===== src/rtl/l1b_buyruk_yanitlayici_if.sv =====
`default_nettype none
// ============================================================================
// Module   : l1b_buyruk_yanitlayici_if
// Purpose  : Bundles the getir1 request port, the getir2 response port, the
//            instruction-memory request/reply port and the error flag of the
//            instruction-side responder into one interface.
// Ports    : slave  modport - seen from the responder (l1b_buyruk_yanitlayici)
//            master modport - seen from the surrounding fetch/memory logic
// Revision : 1.0 - initial release
// ============================================================================
interface l1b_buyruk_yanitlayici_if #(
  parameter int PS_BIT   = 32,
  parameter int VERI_BIT = 32
);
  // getir1 -> responder fetch requests
  logic [PS_BIT-1:0]   g1_istek_ps_i;
  logic                g1_istek_gecerli_i;
  logic                g1_istek_hazir_o;
  // responder -> getir2 instruction responses
  logic [VERI_BIT-1:0] l1b_buyruk_o;
  logic                l1b_buyruk_gecerli_o;
  logic                l1b_buyruk_hazir_i;
  // responder <-> instruction memory
  logic [PS_BIT-1:0]   bellek_istek_adres_o;
  logic                bellek_istek_gecerli_o;
  logic                bellek_istek_hazir_i;
  logic [VERI_BIT-1:0] bellek_yanit_veri_i;
  logic                bellek_yanit_gecerli_i;
  // sticky protocol error
  logic                hata_o;

  modport slave (
    input  g1_istek_ps_i, g1_istek_gecerli_i,
    output g1_istek_hazir_o,
    output l1b_buyruk_o, l1b_buyruk_gecerli_o,
    input  l1b_buyruk_hazir_i,
    output bellek_istek_adres_o, bellek_istek_gecerli_o,
    input  bellek_istek_hazir_i, bellek_yanit_veri_i, bellek_yanit_gecerli_i,
    output hata_o
  );

  modport master (
    output g1_istek_ps_i, g1_istek_gecerli_i,
    input  g1_istek_hazir_o,
    input  l1b_buyruk_o, l1b_buyruk_gecerli_o,
    output l1b_buyruk_hazir_i,
    input  bellek_istek_adres_o, bellek_istek_gecerli_o,
    output bellek_istek_hazir_i, bellek_yanit_veri_i, bellek_yanit_gecerli_i,
    input  hata_o
  );
endinterface
`default_nettype wire


===== src/rtl/l1b_buyruk_yanitlayici.sv =====
`default_nettype none
// ============================================================================
// Module   : l1b_buyruk_yanitlayici
// Purpose  : Instruction-side responder for the getir1/getir2 fetch protocol.
//            Forwards credit-limited fetch requests to instruction memory,
//            buffers the in-order memory replies in a small FIFO and returns
//            exactly one instruction per accepted request to getir2.
// Ports    : clk_i  - clock, all state updates on the rising edge
//            rstn_i - synchronous active-low reset
//            bus    - l1b_buyruk_yanitlayici_if.slave (request, response,
//                     memory and error signals)
// Revision : 1.0 - initial release
// ============================================================================
module l1b_buyruk_yanitlayici #(
  parameter int PS_BIT        = 32,
  parameter int VERI_BIT      = 32,
  parameter int MAKS_BEKLEYEN = 3
) (
  input  wire logic                  clk_i,
  input  wire logic                  rstn_i,
  l1b_buyruk_yanitlayici_if.slave    bus
);

  localparam int CW = $clog2(MAKS_BEKLEYEN + 1);
  localparam int PW = (MAKS_BEKLEYEN > 1) ? $clog2(MAKS_BEKLEYEN) : 1;

  localparam logic [CW-1:0] C_SAYAC_BIR = CW'(1);
  localparam logic [PW-1:0] C_PTR_BIR   = PW'(1);
  localparam logic [PW-1:0] C_PTR_SON   = PW'(MAKS_BEKLEYEN - 1);
  localparam logic [CW:0]   C_MAKS      = (CW + 1)'(MAKS_BEKLEYEN);

  // Registered state
  logic [CW-1:0]       ucusta_q, ucusta_d;       // issued, reply not yet received
  logic [CW-1:0]       fifo_sayac_q, fifo_sayac_d;
  logic [PW-1:0]       yaz_ptr_q, yaz_ptr_d;
  logic [PW-1:0]       oku_ptr_q, oku_ptr_d;
  logic                hata_q, hata_d;
  logic [VERI_BIT-1:0] fifo_mem_q [MAKS_BEKLEYEN];

  // Combinational control
  logic [CW:0] bekleyen;
  logic        kredi;
  logic        kabul;
  logic        yaz;
  logic        oku;
  logic        basibos;
  logic        cikis_gecerli;

  // Credit uses registered counts only: a slot freed this cycle is not
  // offered to getir1 until the next cycle.
  assign bekleyen = {1'b0, ucusta_q} + {1'b0, fifo_sayac_q};
  assign kredi    = (bekleyen < C_MAKS);

  assign bus.bellek_istek_adres_o   = {bus.g1_istek_ps_i[PS_BIT-1:2], 2'b00};
  assign bus.bellek_istek_gecerli_o = bus.g1_istek_gecerli_i && kredi;
  assign bus.g1_istek_hazir_o       = kredi && bus.bellek_istek_hazir_i;

  assign kabul   = bus.g1_istek_gecerli_i && bus.g1_istek_hazir_o;
  // Memory cannot be backpressured, so a reply with nothing in flight is
  // simply dropped and flagged.
  assign yaz     = bus.bellek_yanit_gecerli_i && (ucusta_q != '0);
  assign basibos = bus.bellek_yanit_gecerli_i && (ucusta_q == '0);

  assign cikis_gecerli = (fifo_sayac_q != '0);
  assign oku           = cikis_gecerli && bus.l1b_buyruk_hazir_i;

  assign bus.l1b_buyruk_gecerli_o = cikis_gecerli;
  assign bus.l1b_buyruk_o         = cikis_gecerli ? fifo_mem_q[oku_ptr_q] : '0;
  assign bus.hata_o               = hata_q;

  // Next-state logic for counters, pointers and error flag
  always_comb begin
    ucusta_d     = ucusta_q;
    fifo_sayac_d = fifo_sayac_q;
    yaz_ptr_d    = yaz_ptr_q;
    oku_ptr_d    = oku_ptr_q;
    hata_d       = hata_q | basibos;

    if (kabul && !yaz) begin
      ucusta_d = ucusta_q + C_SAYAC_BIR;
    end else if (!kabul && yaz) begin
      ucusta_d = ucusta_q - C_SAYAC_BIR;
    end

    if (yaz && !oku) begin
      fifo_sayac_d = fifo_sayac_q + C_SAYAC_BIR;
    end else if (!yaz && oku) begin
      fifo_sayac_d = fifo_sayac_q - C_SAYAC_BIR;
    end

    // Pointers wrap modulo the FIFO depth, which need not be a power of two.
    if (yaz) begin
      yaz_ptr_d = (yaz_ptr_q == C_PTR_SON) ? '0 : yaz_ptr_q + C_PTR_BIR;
    end
    if (oku) begin
      oku_ptr_d = (oku_ptr_q == C_PTR_SON) ? '0 : oku_ptr_q + C_PTR_BIR;
    end
  end

  always_ff @(posedge clk_i) begin
    if (!rstn_i) begin
      ucusta_q     <= '0;
      fifo_sayac_q <= '0;
      yaz_ptr_q    <= '0;
      oku_ptr_q    <= '0;
      hata_q       <= 1'b0;
    end else begin
      ucusta_q     <= ucusta_d;
      fifo_sayac_q <= fifo_sayac_d;
      yaz_ptr_q    <= yaz_ptr_d;
      oku_ptr_q    <= oku_ptr_d;
      hata_q       <= hata_d;
    end
  end

  // Data storage needs no reset: the output is masked while the FIFO is empty.
  always_ff @(posedge clk_i) begin
    if (rstn_i && yaz) begin
      fifo_mem_q[yaz_ptr_q] <= bus.bellek_yanit_veri_i;
    end
  end

endmodule
`default_nettype wire


===== src/flat_wrapper.sv =====
// flat-port wrapper written by rule: the top's interface ports become plain ports
module l1b_buyruk_yanitlayici_flat 
#(
  parameter int PS_BIT        = 32,
  parameter int VERI_BIT      = 32,
  parameter int MAKS_BEKLEYEN = 3
)
  (clk_i, rstn_i, bus_g1_istek_ps_i, bus_g1_istek_gecerli_i, bus_g1_istek_hazir_o, bus_l1b_buyruk_o, bus_l1b_buyruk_gecerli_o, bus_l1b_buyruk_hazir_i, bus_bellek_istek_adres_o, bus_bellek_istek_gecerli_o, bus_bellek_istek_hazir_i, bus_bellek_yanit_veri_i, bus_bellek_yanit_gecerli_i, bus_hata_o);
  l1b_buyruk_yanitlayici_if #(.PS_BIT(PS_BIT), .VERI_BIT(VERI_BIT)) bus_i ();
  input  wire logic clk_i;
  input  wire logic rstn_i;
  input wire logic [$bits(bus_i.g1_istek_ps_i)-1:0] bus_g1_istek_ps_i;
  input wire logic [$bits(bus_i.g1_istek_gecerli_i)-1:0] bus_g1_istek_gecerli_i;
  output wire logic [$bits(bus_i.g1_istek_hazir_o)-1:0] bus_g1_istek_hazir_o;
  output wire logic [$bits(bus_i.l1b_buyruk_o)-1:0] bus_l1b_buyruk_o;
  output wire logic [$bits(bus_i.l1b_buyruk_gecerli_o)-1:0] bus_l1b_buyruk_gecerli_o;
  input wire logic [$bits(bus_i.l1b_buyruk_hazir_i)-1:0] bus_l1b_buyruk_hazir_i;
  output wire logic [$bits(bus_i.bellek_istek_adres_o)-1:0] bus_bellek_istek_adres_o;
  output wire logic [$bits(bus_i.bellek_istek_gecerli_o)-1:0] bus_bellek_istek_gecerli_o;
  input wire logic [$bits(bus_i.bellek_istek_hazir_i)-1:0] bus_bellek_istek_hazir_i;
  input wire logic [$bits(bus_i.bellek_yanit_veri_i)-1:0] bus_bellek_yanit_veri_i;
  input wire logic [$bits(bus_i.bellek_yanit_gecerli_i)-1:0] bus_bellek_yanit_gecerli_i;
  output wire logic [$bits(bus_i.hata_o)-1:0] bus_hata_o;
  assign bus_i.g1_istek_ps_i = bus_g1_istek_ps_i;
  assign bus_i.g1_istek_gecerli_i = bus_g1_istek_gecerli_i;
  assign bus_g1_istek_hazir_o = bus_i.g1_istek_hazir_o;
  assign bus_l1b_buyruk_o = bus_i.l1b_buyruk_o;
  assign bus_l1b_buyruk_gecerli_o = bus_i.l1b_buyruk_gecerli_o;
  assign bus_i.l1b_buyruk_hazir_i = bus_l1b_buyruk_hazir_i;
  assign bus_bellek_istek_adres_o = bus_i.bellek_istek_adres_o;
  assign bus_bellek_istek_gecerli_o = bus_i.bellek_istek_gecerli_o;
  assign bus_i.bellek_istek_hazir_i = bus_bellek_istek_hazir_i;
  assign bus_i.bellek_yanit_veri_i = bus_bellek_yanit_veri_i;
  assign bus_i.bellek_yanit_gecerli_i = bus_bellek_yanit_gecerli_i;
  assign bus_hata_o = bus_i.hata_o;
  l1b_buyruk_yanitlayici #(.PS_BIT(PS_BIT), .VERI_BIT(VERI_BIT), .MAKS_BEKLEYEN(MAKS_BEKLEYEN)) u_core (.clk_i(clk_i), .rstn_i(rstn_i), .bus(bus_i));
endmodule

===== config.mk =====
export PLATFORM = asap7
export DESIGN_NAME = l1b_buyruk_yanitlayici_flat
export DESIGN_NICKNAME = d
export VERILOG_FILES = /design/src/rtl/l1b_buyruk_yanitlayici_if.sv /design/src/rtl/l1b_buyruk_yanitlayici.sv /design/src/flat_wrapper.sv
export SDC_FILE = /design/constraint.sdc
export NUM_CORES = 1
export LEC_CHECK = 0
export ABC_AREA = 0
export BUFFER_PORTS_ARGS = -buffer_cell BUFx4_ASAP7_75t_R
export CORE_ASPECT_RATIO = 0.7
export CORE_MARGIN = 1.5
export CORE_UTILIZATION = 59
export CORNER = BC
export CTS_CLUSTER_SIZE = 16
export DETAILED_ROUTE_END_ITERATION = 6
export GPL_TIMING_DRIVEN = 0
export PLACE_DENSITY_LB_ADDON = 0.15
export SETUP_SLACK_MARGIN = 30.0
export SLEW_MARGIN = 20
export SYNTH_ARGS = -nofsm -noshare
export SYNTH_HDL_FRONTEND = slang
export SYNTH_SLANG_ARGS = --single-unit
export TNS_END_PERCENT = 100

===== constraint.sdc =====
# times in ps, capacitances in fF
create_clock -name clk_i -period 370 [get_ports clk_i]
set_clock_uncertainty 5 [all_clocks]
set_input_delay 111 -clock clk_i [delete_from_list [all_inputs] [get_ports clk_i]]
set_output_delay 111 -clock clk_i [all_outputs]
set_load 2 [all_outputs]

== After elaboration in Yosys (flattened, before gate mapping) ==
Memories as Yosys holds them, arrays and structs flattened. A register that Yosys moved wholly into a read port is not among the register bits.
Cells that the tools add are included.

* Bits in writable memories: 96
* Memories kept: 1
* Input port bits: 70
* Logic and storage cells: 47
* Output and inout port bits: 68
* Flip-flop bits (word level): 9

{| class="wikitable"
|+ Memories
! memory !! depth !! bits a word !! rd ports !! clocked after Yosys merged registers in !! wr ports !! RTL line !! source
|-
| u_core.fifo_mem_q || 3 || 32 || 1 || 1 || 1 || l1b_buyruk_yanitlayici.sv:38 || <nowiki>logic [VERI_BIT-1:0] fifo_mem_q [MAKS_BEKLEYEN];</nowiki>
|}

* Add/sub/neg operators: 7
* Equality and inequality tests: 2
* Multiplexer cells: 11
* Reductions and logical operators: 19
* Magnitude comparators: 1
* Bitwise gates (word level): 1

{| class="wikitable"
|+ Operators by type and width
! cell !! count
|-
| two-way mux 32 bit || 1
|-
| two-way mux 2 bit || 8
|-
| logical AND 1 bit || 11
|-
| adder 2 x 1 -> 2 bit, second input constant || 4
|-
| nonzero test 2 bit || 4
|-
| == test 2 bit, second input constant || 2
|-
| subtractor 2 x 1 -> 2 bit, second input constant || 2
|-
| adder 2 x 2 -> 3 bit || 1
|-
| logical NOT 1 bit || 3
|-
| less-than comparator 3 x 2 -> 1 bit, second input constant || 1
|-
| logical NOT 2 bit || 1
|-
| two-way mux 1 bit || 2
|-
| OR 1 bit || 1
|}

== Longest topological paths before layout ==
Gate-level depths: netlist of the first run.

* Depth in word-level cells: 8
* Mapped depth: 7
* Gate-level depth less buffers: 4

== Worst setup path after synthesis of the first run ==
No wires, ideal clock.

* Kind: register to output
* From: register (tool-made name)
* To: output port bus_l1b_buyruk_o[10]
* Path slack: 113.5 ps
* Data arrival time: 140.5 ps
* Stages on the path, launching flop included: 6
* Data required time: 254.0 ps
* Cells stage by stage: DFFHQNx1 > BUFx2 > BUFx2 > NAND2x1 > OA211x2 > OA21x2

{| class="wikitable"
|+ RTL lines
! element !! RTL line !! source
|-
| end, declared || flat_wrapper.sv:15 || <nowiki>output wire logic [$bits(bus_i.l1b_buyruk_o)-1:0] bus_l1b_buyruk_o;</nowiki>
|}

==> results.cfg, run 1 <==
[clocking]
cts_sinks = 107
ctsHoldBuffers = 0
clk_pin_slew_ps = 23
worstSkewPairLatency_ps = 50
cts_made_buffers = 9
ctsRootBufferMaster = BUFx4
cts_tree = built
cts_setup_buffers = 0
h-tree-depth = 3
cts_buffer_depth = 2

[synth]
ys_types = 25
ys.warnings.count = 1
ys_ff_latch = 107
synth.most_common_cell = NOR2x1
synthFlopType = DFFHQNx1
syn-instance-count = 590
synth.area.top_cells = DFFHQNx1, NOR2x1, AO21x1
avgSynthCellArea_um2 = 0.127
yosysTopAreaCell = DFFHQNx1
yosysTopAreaCellShare_pct = 41.6
syn-cell-area_um2 = 75.0
ys_seq_area_share_pct = 41.6
synth_common_cells = NOR2x1, DFFHQNx1, AO21x1
synthArstFlopShare_pct = 0

[setup_path]
required_ps = 254
path_cells = BUFx2, BUFx3, NAND2x1, OA211x2, OA21x2, BUFx4
r2r-end = u_core.fifo_mem_q[2][7]$_DFFE_PP_
ff2ff_path_depth = 5
crit_path_end_kind = output pin
cp_slowest_cell = DFFHQNx1
r2r_slack_ps = 177
critPathCapture = bus_l1b_buyruk_o[14]
arrival_ps = 219
r2r_start = u_core.ucusta_q[1]$_SDFFE_PN0P_
start_kind = flip-flop
critPathMaxStageDelay_ps = 38
crit_fanout = 10
path_class = flip-flop to output pin

[die]
dieWidth_um = 16.5
die_y_um = 12.4
io-pin-count = 138
initial_core_util_pct = 60.8
core-area_um2 = 123
die_area_um2 = 205
rows = 34

[detailed_routing]
via_per_inst = 6.71
vias = 5210
routedWlPerCell_um = 2.01
first_pass_iters = 4
drc = 0
ant_nets = 0
wl_mm = 1.56
drt_iter0_drc = 107

[sta]
hold_violations = 0
rsz0062_at_grt = true
period_needed_ps = 335
slew_headroom_pct = 85.2
setup_violations = 0
finalMaxSlewViolations = 0
worstMarginPinSlew_ps = 47.3
period_share_pct = 90.4
fin_setup_tns_ps = 0
clock.fmax_ghz = 2.99

[pwr]
switching_share_pct = 26.9
power_switching_mw = 0.310
p_per_area_nw_per_um2 = 12900
p_clk_share_pct = 21.4
p_int_mw = 0.841
seqPwrFrac_pct = 53.1
p_leak_nw = 60.7
power_frac_comb_pct = 25.6
vdd_drop_max_v = 0.00346

[grt]
grt_pass1_wl_mm = 2.48
gr-usage-m3_pct = 19.1
use_m2_pct = 20.6
grt_use_m4_pct = 3.42
grt.total_usage_pct = 9.50
grt_max_degree = 18
grt-ovfl-total = 0
grt_pass1_vias = 5221
top_usage_layer = M2

[layout]
antenna_cells = 0
instances_no_fill = 776
nets = 773
syn2layout_area_growth_pct = 18.9
drive_gt1_share_pct = 43.5

[placement]
place_congestion = 0.543
portBuffers = 101
hpwl_mm = 1.18
dp.cells = 760

[status]
outcome = complete, no violations

[flow_run]
max_cap_violations = 0

[min_path]
hold_path_class = flip-flop to flip-flop
-- sequential cells by signal (all words and copies together) (netlist names), named ones only --
register / flops
u_core.fifo_mem_q: 96
u_core.fifo_sayac_q: 2
u_core.oku_ptr_q: 2
u_core.ucusta_q: 2
u_core.yaz_ptr_q: 2
u_core.bus.hata_o: 1
-- layer usage --
layer  wire length, um  vias to the layer above
M7                   0                        -
M6                   0                        0
M5                  78                        0
M4                 155                       86
M3                 742                      310
M2                 586                     2704
M1                   -                     2110
-- metrics by stage --
step,setup WS [ps],instance area [um2],total power [mW],hold WS [ps],util (%)
finish,35.5,89.2,1.15,41.9,72.3
global route,27.6,89.2,1.18,43.4,72.3
CTS,31.3,89.2,1.15,42.3,72.2
detailed placement,84.7,87.4,0.922,41.3,70.8
global placement,86.7,87.4,0.916,41.0,70.8
floorplan,114,75.1,0.863,39.9,-
-- final cells by class --
class                   count  area [um2]
clock inverters             4       0.394
plain buffers              76        7.38
repair buffers            101        10.3
tie cells                   2      0.0875
fillers                   662        34.2
flip-flops and latches    107        31.2
clock buffers              12        1.34
multi-input cells         364        34.7
inverters                  42        1.84
well taps                  68        1.98
-- how the worst min path moves through the flow --
stage,to,cells past startpoint,from,slack (ps)
floorplan,u_core.fifo_mem_q[1][21]$_DFFE_PP_,2,u_core.fifo_mem_q[1][21]$_DFFE_PP_,40
global placement,u_core.fifo_mem_q[1][21]$_DFFE_PP_,2,u_core.fifo_mem_q[1][21]$_DFFE_PP_,41
detailed placement,u_core.fifo_mem_q[1][21]$_DFFE_PP_,2,u_core.fifo_mem_q[1][21]$_DFFE_PP_,41
CTS,u_core.fifo_mem_q[1][21]$_DFFE_PP_,2,u_core.fifo_mem_q[1][21]$_DFFE_PP_,42
global route,u_core.fifo_mem_q[1][21]$_DFFE_PP_,2,u_core.fifo_mem_q[1][21]$_DFFE_PP_,43
finish,u_core.fifo_mem_q[1][21]$_DFFE_PP_,2,u_core.fifo_mem_q[1][21]$_DFFE_PP_,42
-- cells in the final DEF (no fill, tap or decap), types with 2 or more instances in the layout --
master / netlist / routed
BUFx4: 0 / 110
NOR2x1: 129 / 129
OA211x2: 34 / 34
AOI21x1: 2 / 2
AO21x2: 28 / 28
DFFHQNx1: 107 / 106
BUFx12f: 7 / 7
OA21x2: 39 / 39
BUFx3: 9 / 15
BUFx2: 56 / 51
AND4x1: 2 / 2
INVx5: 0 / 2
NAND2x1: 37 / 37
AND2x2: 7 / 7
AND3x1: 4 / 4
BUFx6f: 4 / 4
AND5x2: 2 / 2
XOR2x2: 2 / 2
TIELOx1: 1 / 2
AO21x1: 72 / 72
INVx1: 42 / 42
-- power by group through the flow --
| stage | clock, mW | sequential [mW] | combinational [mW] |
|---|---|---|---|
| 2_1_floorplan | 0 | 0.625 | 0.238 |
| 3_3_place_gp | 0 | 0.627 | 0.288 |
| 3_5_place_dp | 0 | 0.629 | 0.293 |
| 4_1_cts | 0.247 | 0.611 | 0.295 |
| 5_1_grt | 0.258 | 0.615 | 0.308 |
| 6_report | 0.246 | 0.611 | 0.295 |
-- kinds of logic after synthesis --
kind of cell	Yosys count	share of synthesized area [%]
simple gates	185	22.3
compound gates	177	23.5
buf+inv	118	12.2
flops	107	41.6
xor+xnor	2	0.428
other cells	1	0.0583
-- worst max-delay path: cells and delay by family (launching register included) --
family          cells  cell delay (ps)
buf+inv             3               73
compound gates      2               45
flops               1               38
simple gates        1                8
-- what timing repair did --
item                       4_1_cts  5_1_grt
pin swaps                        0        0
setup endpoints to repair       24       29
hold endpoints to repair         0        0
gates resized for setup          4        3
No activity file was read; power rests on OpenSTA's default activity.
==> run 2: changes to the inputs <==
==> constraint.sdc (replaced) <==
# times in ps, capacitances in fF
create_clock -name clk_i -period 420 [get_ports clk_i]
set_clock_uncertainty 5 [all_clocks]
set_input_delay 126 -clock clk_i [delete_from_list [all_inputs] [get_ports clk_i]]
set_output_delay 126 -clock clk_i [all_outputs]
set_load 2 [all_outputs]
==> results.cfg, run 2 (same netlist as run 1, synthesis figures left out) <==
[status]
outcome = complete, no violations

[sta]
slew_headroom_pct = 84.8
period_share_pct = 85.0
clock.fmax_ghz = 2.80
hold_violations = 0
setup_violations = 0
finalMaxSlewViolations = 0
fin_setup_tns_ps = 0
worstMarginPinSlew_ps = 48.8
rsz0062_at_grt = false
period_needed_ps = 357

[min_path]
hold_path_class = flip-flop to flip-flop

[placement]
place_congestion = 0.543
portBuffers = 101
hpwl_mm = 1.18

[die]
core-area_um2 = 123
initial_core_util_pct = 60.8
rows = 34
die_area_um2 = 205
die_y_um = 12.4
io-pin-count = 138
dieWidth_um = 16.5

[layout]
drive_gt1_share_pct = 43.4
largest-register = u_core.fifo_mem_q
final_common_cell = NOR2x1
nets = 773
syn2layout_area_growth_pct = 18.8
mostFrequentLayoutCells = NOR2x1, BUFx4, DFFHQNx1, AO21x1, BUFx2
antenna_cells = 0
largest_register_ffs = 96

[grt]
gr-usage-m3_pct = 19.1
grt_use_m4_pct = 3.42
grt_max_degree = 18
grt_pass1_vias = 5222
grt.total_usage_pct = 9.50
top_usage_layer = M2
use_m2_pct = 20.6
grt_pass1_wl_mm = 2.48
grt-ovfl-total = 0

[setup_path]
path_class = flip-flop to output pin
crit_path_end_kind = output pin
arrival_ps = 226
cp_slowest_cell = DFFHQNx1
start_kind = flip-flop
required_ps = 289
critPathMaxStageDelay_ps = 38
path_common_cell = BUFx2
crit_fanout = 10
path_cells = BUFx2, BUFx2, NAND2x1, OA211x2, OA21x2, BUFx4

[clocking]
h-tree-depth = 3
cts_buffer_depth = 2
ctsRootBufferMaster = BUFx4
cts_sinks = 107
clk_pin_slew_ps = 23
worstSkewPairLatency_ps = 50
cts_setup_buffers = 0
cts_made_buffers = 9
ctsHoldBuffers = 0
cts_tree = built
ctsResizeCount = 0

[pwr]
p_clk_share_pct = 21.3
switching_share_pct = 26.8
p_int_mw = 0.741
p_leak_nw = 60.4
power_mw = 1.01
power_frac_comb_pct = 25.6
vdd_drop_max_v = 0.00303
seqPwrFrac_pct = 53.1
power_switching_mw = 0.272
p_per_area_nw_per_um2 = 11400

[detailed_routing]
ant_nets = 0
drt_iter0_drc = 111
wl_mm = 1.57
vias = 5212
first_pass_iters = 4
via_per_inst = 6.72
drc = 0
routedWlPerCell_um = 2.02

[flow_run]
max_cap_violations = 0
-- run 2: cell types whose count changed in the layout (fill, tap and decap cells not counted) --
cell / before / now
BUFx3: 15 / 9
DFFHQNx1: 106 / 107
BUFx2: 51 / 57
DFFHQNx2: 1 / 0
-- run 2: worst paths after layout --
kind / startpoint / cells after the start / slack [ps] / endpoint
max: flip-flop / 6 / 63 / bus_l1b_buyruk_o[14]
min: u_core.fifo_mem_q[1][21]$_DFFE_PP_ / 2 / 42 / u_core.fifo_mem_q[1][21]$_DFFE_PP_
max reg2reg: u_core.ucusta_q[1]$_SDFFE_PN0P_ / 5 / 227 / u_core.fifo_mem_q[2][7]$_DFFE_PP_
min reg2reg: u_core.fifo_mem_q[1][21]$_DFFE_PP_ / 2 / 42 / u_core.fifo_mem_q[1][21]$_DFFE_PP_
-- run 2: per-stage QoR --
step / utilization, % / setup slack, ps / hold WS (ps) / area (um2) / std cells
floorplan: - / 148 / 39.9 / 75.1 / 591
global placement: 70.8 / 114 / 41.0 / 87.4 / 760
detailed placement: 70.8 / 113 / 41.3 / 87.4 / 760
CTS: 72.2 / 62.0 / 42.3 / 89.1 / 776
global route: 72.2 / 55.3 / 43.4 / 89.1 / 776
finish: 72.2 / 63.2 / 42.1 / 89.1 / 776
-- run 2: routing by layer --
layer	part of all wire [%]	wire length, um
M2	38	588
M3	48	744
M4	9.8	153
M5	5.0	79
M6	0	0
M7	0	0
-- run 2: worst max-delay path, delay by kind of cell (launching register included) --
family / cells / cell delay (ps)
buffers and inverters: 3 / 79
AOI/OAI and AO/OA: 2 / 46
DFF: 1 / 38
and+or+nand+nor: 1 / 9
-- run 2: final cells by class --
class / instances / area, um2
buffer: 76 / 7.29
clock inverter: 4 / 0.394
sequential: 107 / 31.2
fill: 656 / 34.3
tap: 68 / 1.98
clock buffer: 12 / 1.34
multi-input combinational: 364 / 34.7
timing repair buffer: 101 / 10.3
inverter: 42 / 1.84
tie: 2 / 0.0875
-- run 2: power by group through the flow --
stage	combinational (mW)	sequential, mW	clock (mW)
global route	0.271	0.542	0.228
global placement	0.254	0.553	0
detailed placement	0.258	0.554	0
floorplan	0.210	0.550	0
finish	0.259	0.538	0.216
CTS	0.260	0.538	0.218
==> run 3: changes to the inputs <==
--- a/config.mk
+++ b/config.mk
@@ -5,11 +5,11 @@
 export SDC_FILE = /design/constraint.sdc
 export NUM_CORES = 1
 export LEC_CHECK = 0
-export ABC_AREA = 0
+export ABC_AREA = 1
 export BUFFER_PORTS_ARGS = -buffer_cell BUFx4_ASAP7_75t_R
 export CORE_ASPECT_RATIO = 0.7
 export CORE_MARGIN = 1.5
-export CORE_UTILIZATION = 59
+export CORE_UTILIZATION = 49
 export CORNER = BC
 export CTS_CLUSTER_SIZE = 16
 export DETAILED_ROUTE_END_ITERATION = 6
==> constraint.sdc (replaced) <==
# times in ps, capacitances in fF
create_clock -name clk_i -period 320 [get_ports clk_i]
set_clock_uncertainty 5 [all_clocks]
set_input_delay 96 -clock clk_i [delete_from_list [all_inputs] [get_ports clk_i]]
set_output_delay 96 -clock clk_i [all_outputs]
set_load 2 [all_outputs]
==> results.cfg, run 3 <==
[status]
outcome = complete, no violations

[setup_path]
path_buf_inv = 2
arrival_ps = 198
critPathMaxStageDelay_ps = 57
r2r-end = u_core.fifo_mem_q[1][30]$_DFFE_PP_
cp_slowest_cell = DFFHQNx2
ff2ff_path_depth = 9
r2r_start = u_core.ucusta_q[1]$_SDFFE_PN0P_
crit_fanout = 10
crit_path_end_kind = output pin
r2r_slack_ps = 109
required_ps = 219
start_kind = flip-flop
crit_family = flip-flops
path_class = flip-flop to output pin
path_cells = BUFx4f, OA211x2, AOI211x1, BUFx4

[clocking]
cts_buffer_depth = 2
cts_made_buffers = 9
cts_tree = built
clk_pin_slew_ps = 24
cts_sinks = 107
h-tree-depth = 3
ctsRootBufferMaster = BUFx4
worstSkewPairLatency_ps = 51

[grt]
grt_pass1_vias = 5103
grt.total_usage_pct = 8.57
grt_pass1_wl_mm = 2.59
grt-ovfl-total = 0
grt_max_degree = 19

[placement]
hpwl_mm = 1.20
place_congestion = 0.561
portBuffers = 103

[sta]
hold_slack_ps = 41.1
rsz0062_at_grt = true
period_needed_ps = 299
fin_setup_tns_ps = 0
clock.fmax_ghz = 3.34
finalMaxSlewViolations = 0
slew_headroom_pct = 85.0
hold_violations = 0
setup_violations = 0
worstMarginPinSlew_ps = 47.9
period_share_pct = 93.4

[synth]
synth_common_cells = DFFHQNx1, NAND2x1, BUFx2
yosysTopAreaCell = DFFHQNx1
synth.area.top_cells = DFFHQNx1, NAND2x1, AOI211x1
ys_types = 24
syn-instance-count = 555
ys_seq_area_share_pct = 42.3
avgSynthCellArea_um2 = 0.133
synthFlopType = DFFHQNx1
ys_ff_latch = 107
synthArstFlopShare_pct = 0
ys.warnings.count = 1
syn-cell-area_um2 = 73.8
synth.most_common_cell = DFFHQNx1
yosysTopAreaCellShare_pct = 42.3

[die]
rows = 37
initial_core_util_pct = 50.5
io-pin-count = 138
die_area_um2 = 234
core-area_um2 = 146
die_y_um = 13.3
dieWidth_um = 17.7

[pwr]
p_per_area_nw_per_um2 = 21800
vdd_drop_max_v = 0.00585
power_mw = 1.96
p_leak_nw = 58.6

[detailed_routing]
first_pass_iters = 4
drt_iter0_drc = 122
routedWlPerCell_um = 2.20
wl_mm = 1.67
drc = 0
via_per_inst = 7.09
vias = 5369
ant_nets = 0

[layout]
syn2layout_area_growth_pct = 22.1
multi_input_area_um2 = 34.4
nets = 748
largest_register_ffs = 96
largest-register = u_core.fifo_mem_q
antenna_cells = 0
drive_gt1_share_pct = 44.2
regArea_um2 = 31.2
nFillCells = 745
mostFrequentLayoutCells = BUFx4, DFFHQNx1, NAND2x1, AO21x1, INVx1
final_common_cell = BUFx4

[flow_run]
max_cap_violations = 0

[min_path]
whs_path_depth = 2
worstHoldStart = u_core.fifo_mem_q[0][8]$_DFFE_PP_
holdPathEnd = u_core.fifo_mem_q[0][8]$_DFFE_PP_
hold_path_class = flip-flop to flip-flop
==> run 3: cell count changes after synthesis, sizes merged, moves of 5 or more <==
cell / change
AND2: -5
AND3: +31
AO21: -29
AOI211: +32
BUF: -6
INV: +5
NAND2: +32
NOR2: -89
OA21: -5
==> run 3: logic make-up (layout without fill, tap and decap cells) <==
kind of cell	Yosys count	count (layout)	synth area share (%)
AOI/OAI and AO/OA	178	178	27.6
and+or+nand+nor	150	150	18.4
buffers and inverters	117	244	11.2
DFF	107	107	42.3
xor gates and xnor gates	2	2	0.435
other	1	2	0.0593
==> run 3: repair_timing <==
item,CTS,global route
setup endpoints to repair,32,34
pin swaps,0,1
gates resized for setup,41,6
setup buffers,5,3
hold buffers,0,0
==> run 3: layout make-up <==
type                       instances  share of cell area (%)
buffer                            70                    7.93
clock buffer                      10                    1.15
clock inverter                     6                   0.664
inverter                          47                    2.44
multi-input combinational        330                    38.1
sequential                       107                    34.7
tap                               74                    2.40
tie                                2                  0.0971
timing repair buffer             111                    12.5
==> run 3: tightest hold or removal path: cells and delay by family, from the launching register on <==
kind                   cells  cell delay (ps)
DFF                        1               37
buffers and inverters      1                7
AOI/OAI and AO/OA          1               15
==> run 3: per-stage QoR <==
step                util, %  setup slack (ps)  instance area (um2)  instances
finish                 61.6              21.0                 90.1        757
CTS                    61.3              22.0                 89.6        754
global route           61.6              14.3                 90.1        757
global placement       59.2              40.4                 86.5        733
floorplan                 -              71.0                 73.8        556
detailed placement     59.2              38.7                 86.5        733
==> run 3: worst max-delay path by stage <==
stage	from	endpoint	slack (ps)	depth (start not counted)
floorplan	u_core.fifo_sayac_q[1]$_SDFFE_PN0P_	bus_l1b_buyruk_o[10]	71	4
global placement	u_core.fifo_sayac_q[1]$_SDFFE_PN0P_	bus_l1b_buyruk_o[17]	40	5
detailed placement	u_core.fifo_sayac_q[1]$_SDFFE_PN0P_	bus_l1b_buyruk_o[17]	39	5
CTS	flip-flop	bus_l1b_buyruk_o[22]	22	6
global route	flip-flop	bus_l1b_buyruk_o[22]	14	6
finish	flip-flop	bus_l1b_buyruk_o[22]	21	4
==> run 3: report_power, final <==
part | switching [mW] | internal (mW)
Combinational | 0.348 | 0.445
Sequential | 0.0920 | 0.801
Clock | 0.185 | 0.0909
==> run 3: metal layers <==
metal  share of wire, %  GRT usage (%)  vias to the layer above  wire, um
M2                   41           20.4                     2852       685
M5                  3.3           2.19                        0        55
M3                   43           15.8                      382       724
M7                    0              0                        -         0
M4                   12           3.67                       61       201
M1                    -              -                     2074         -
M6                    0              0                        0         0
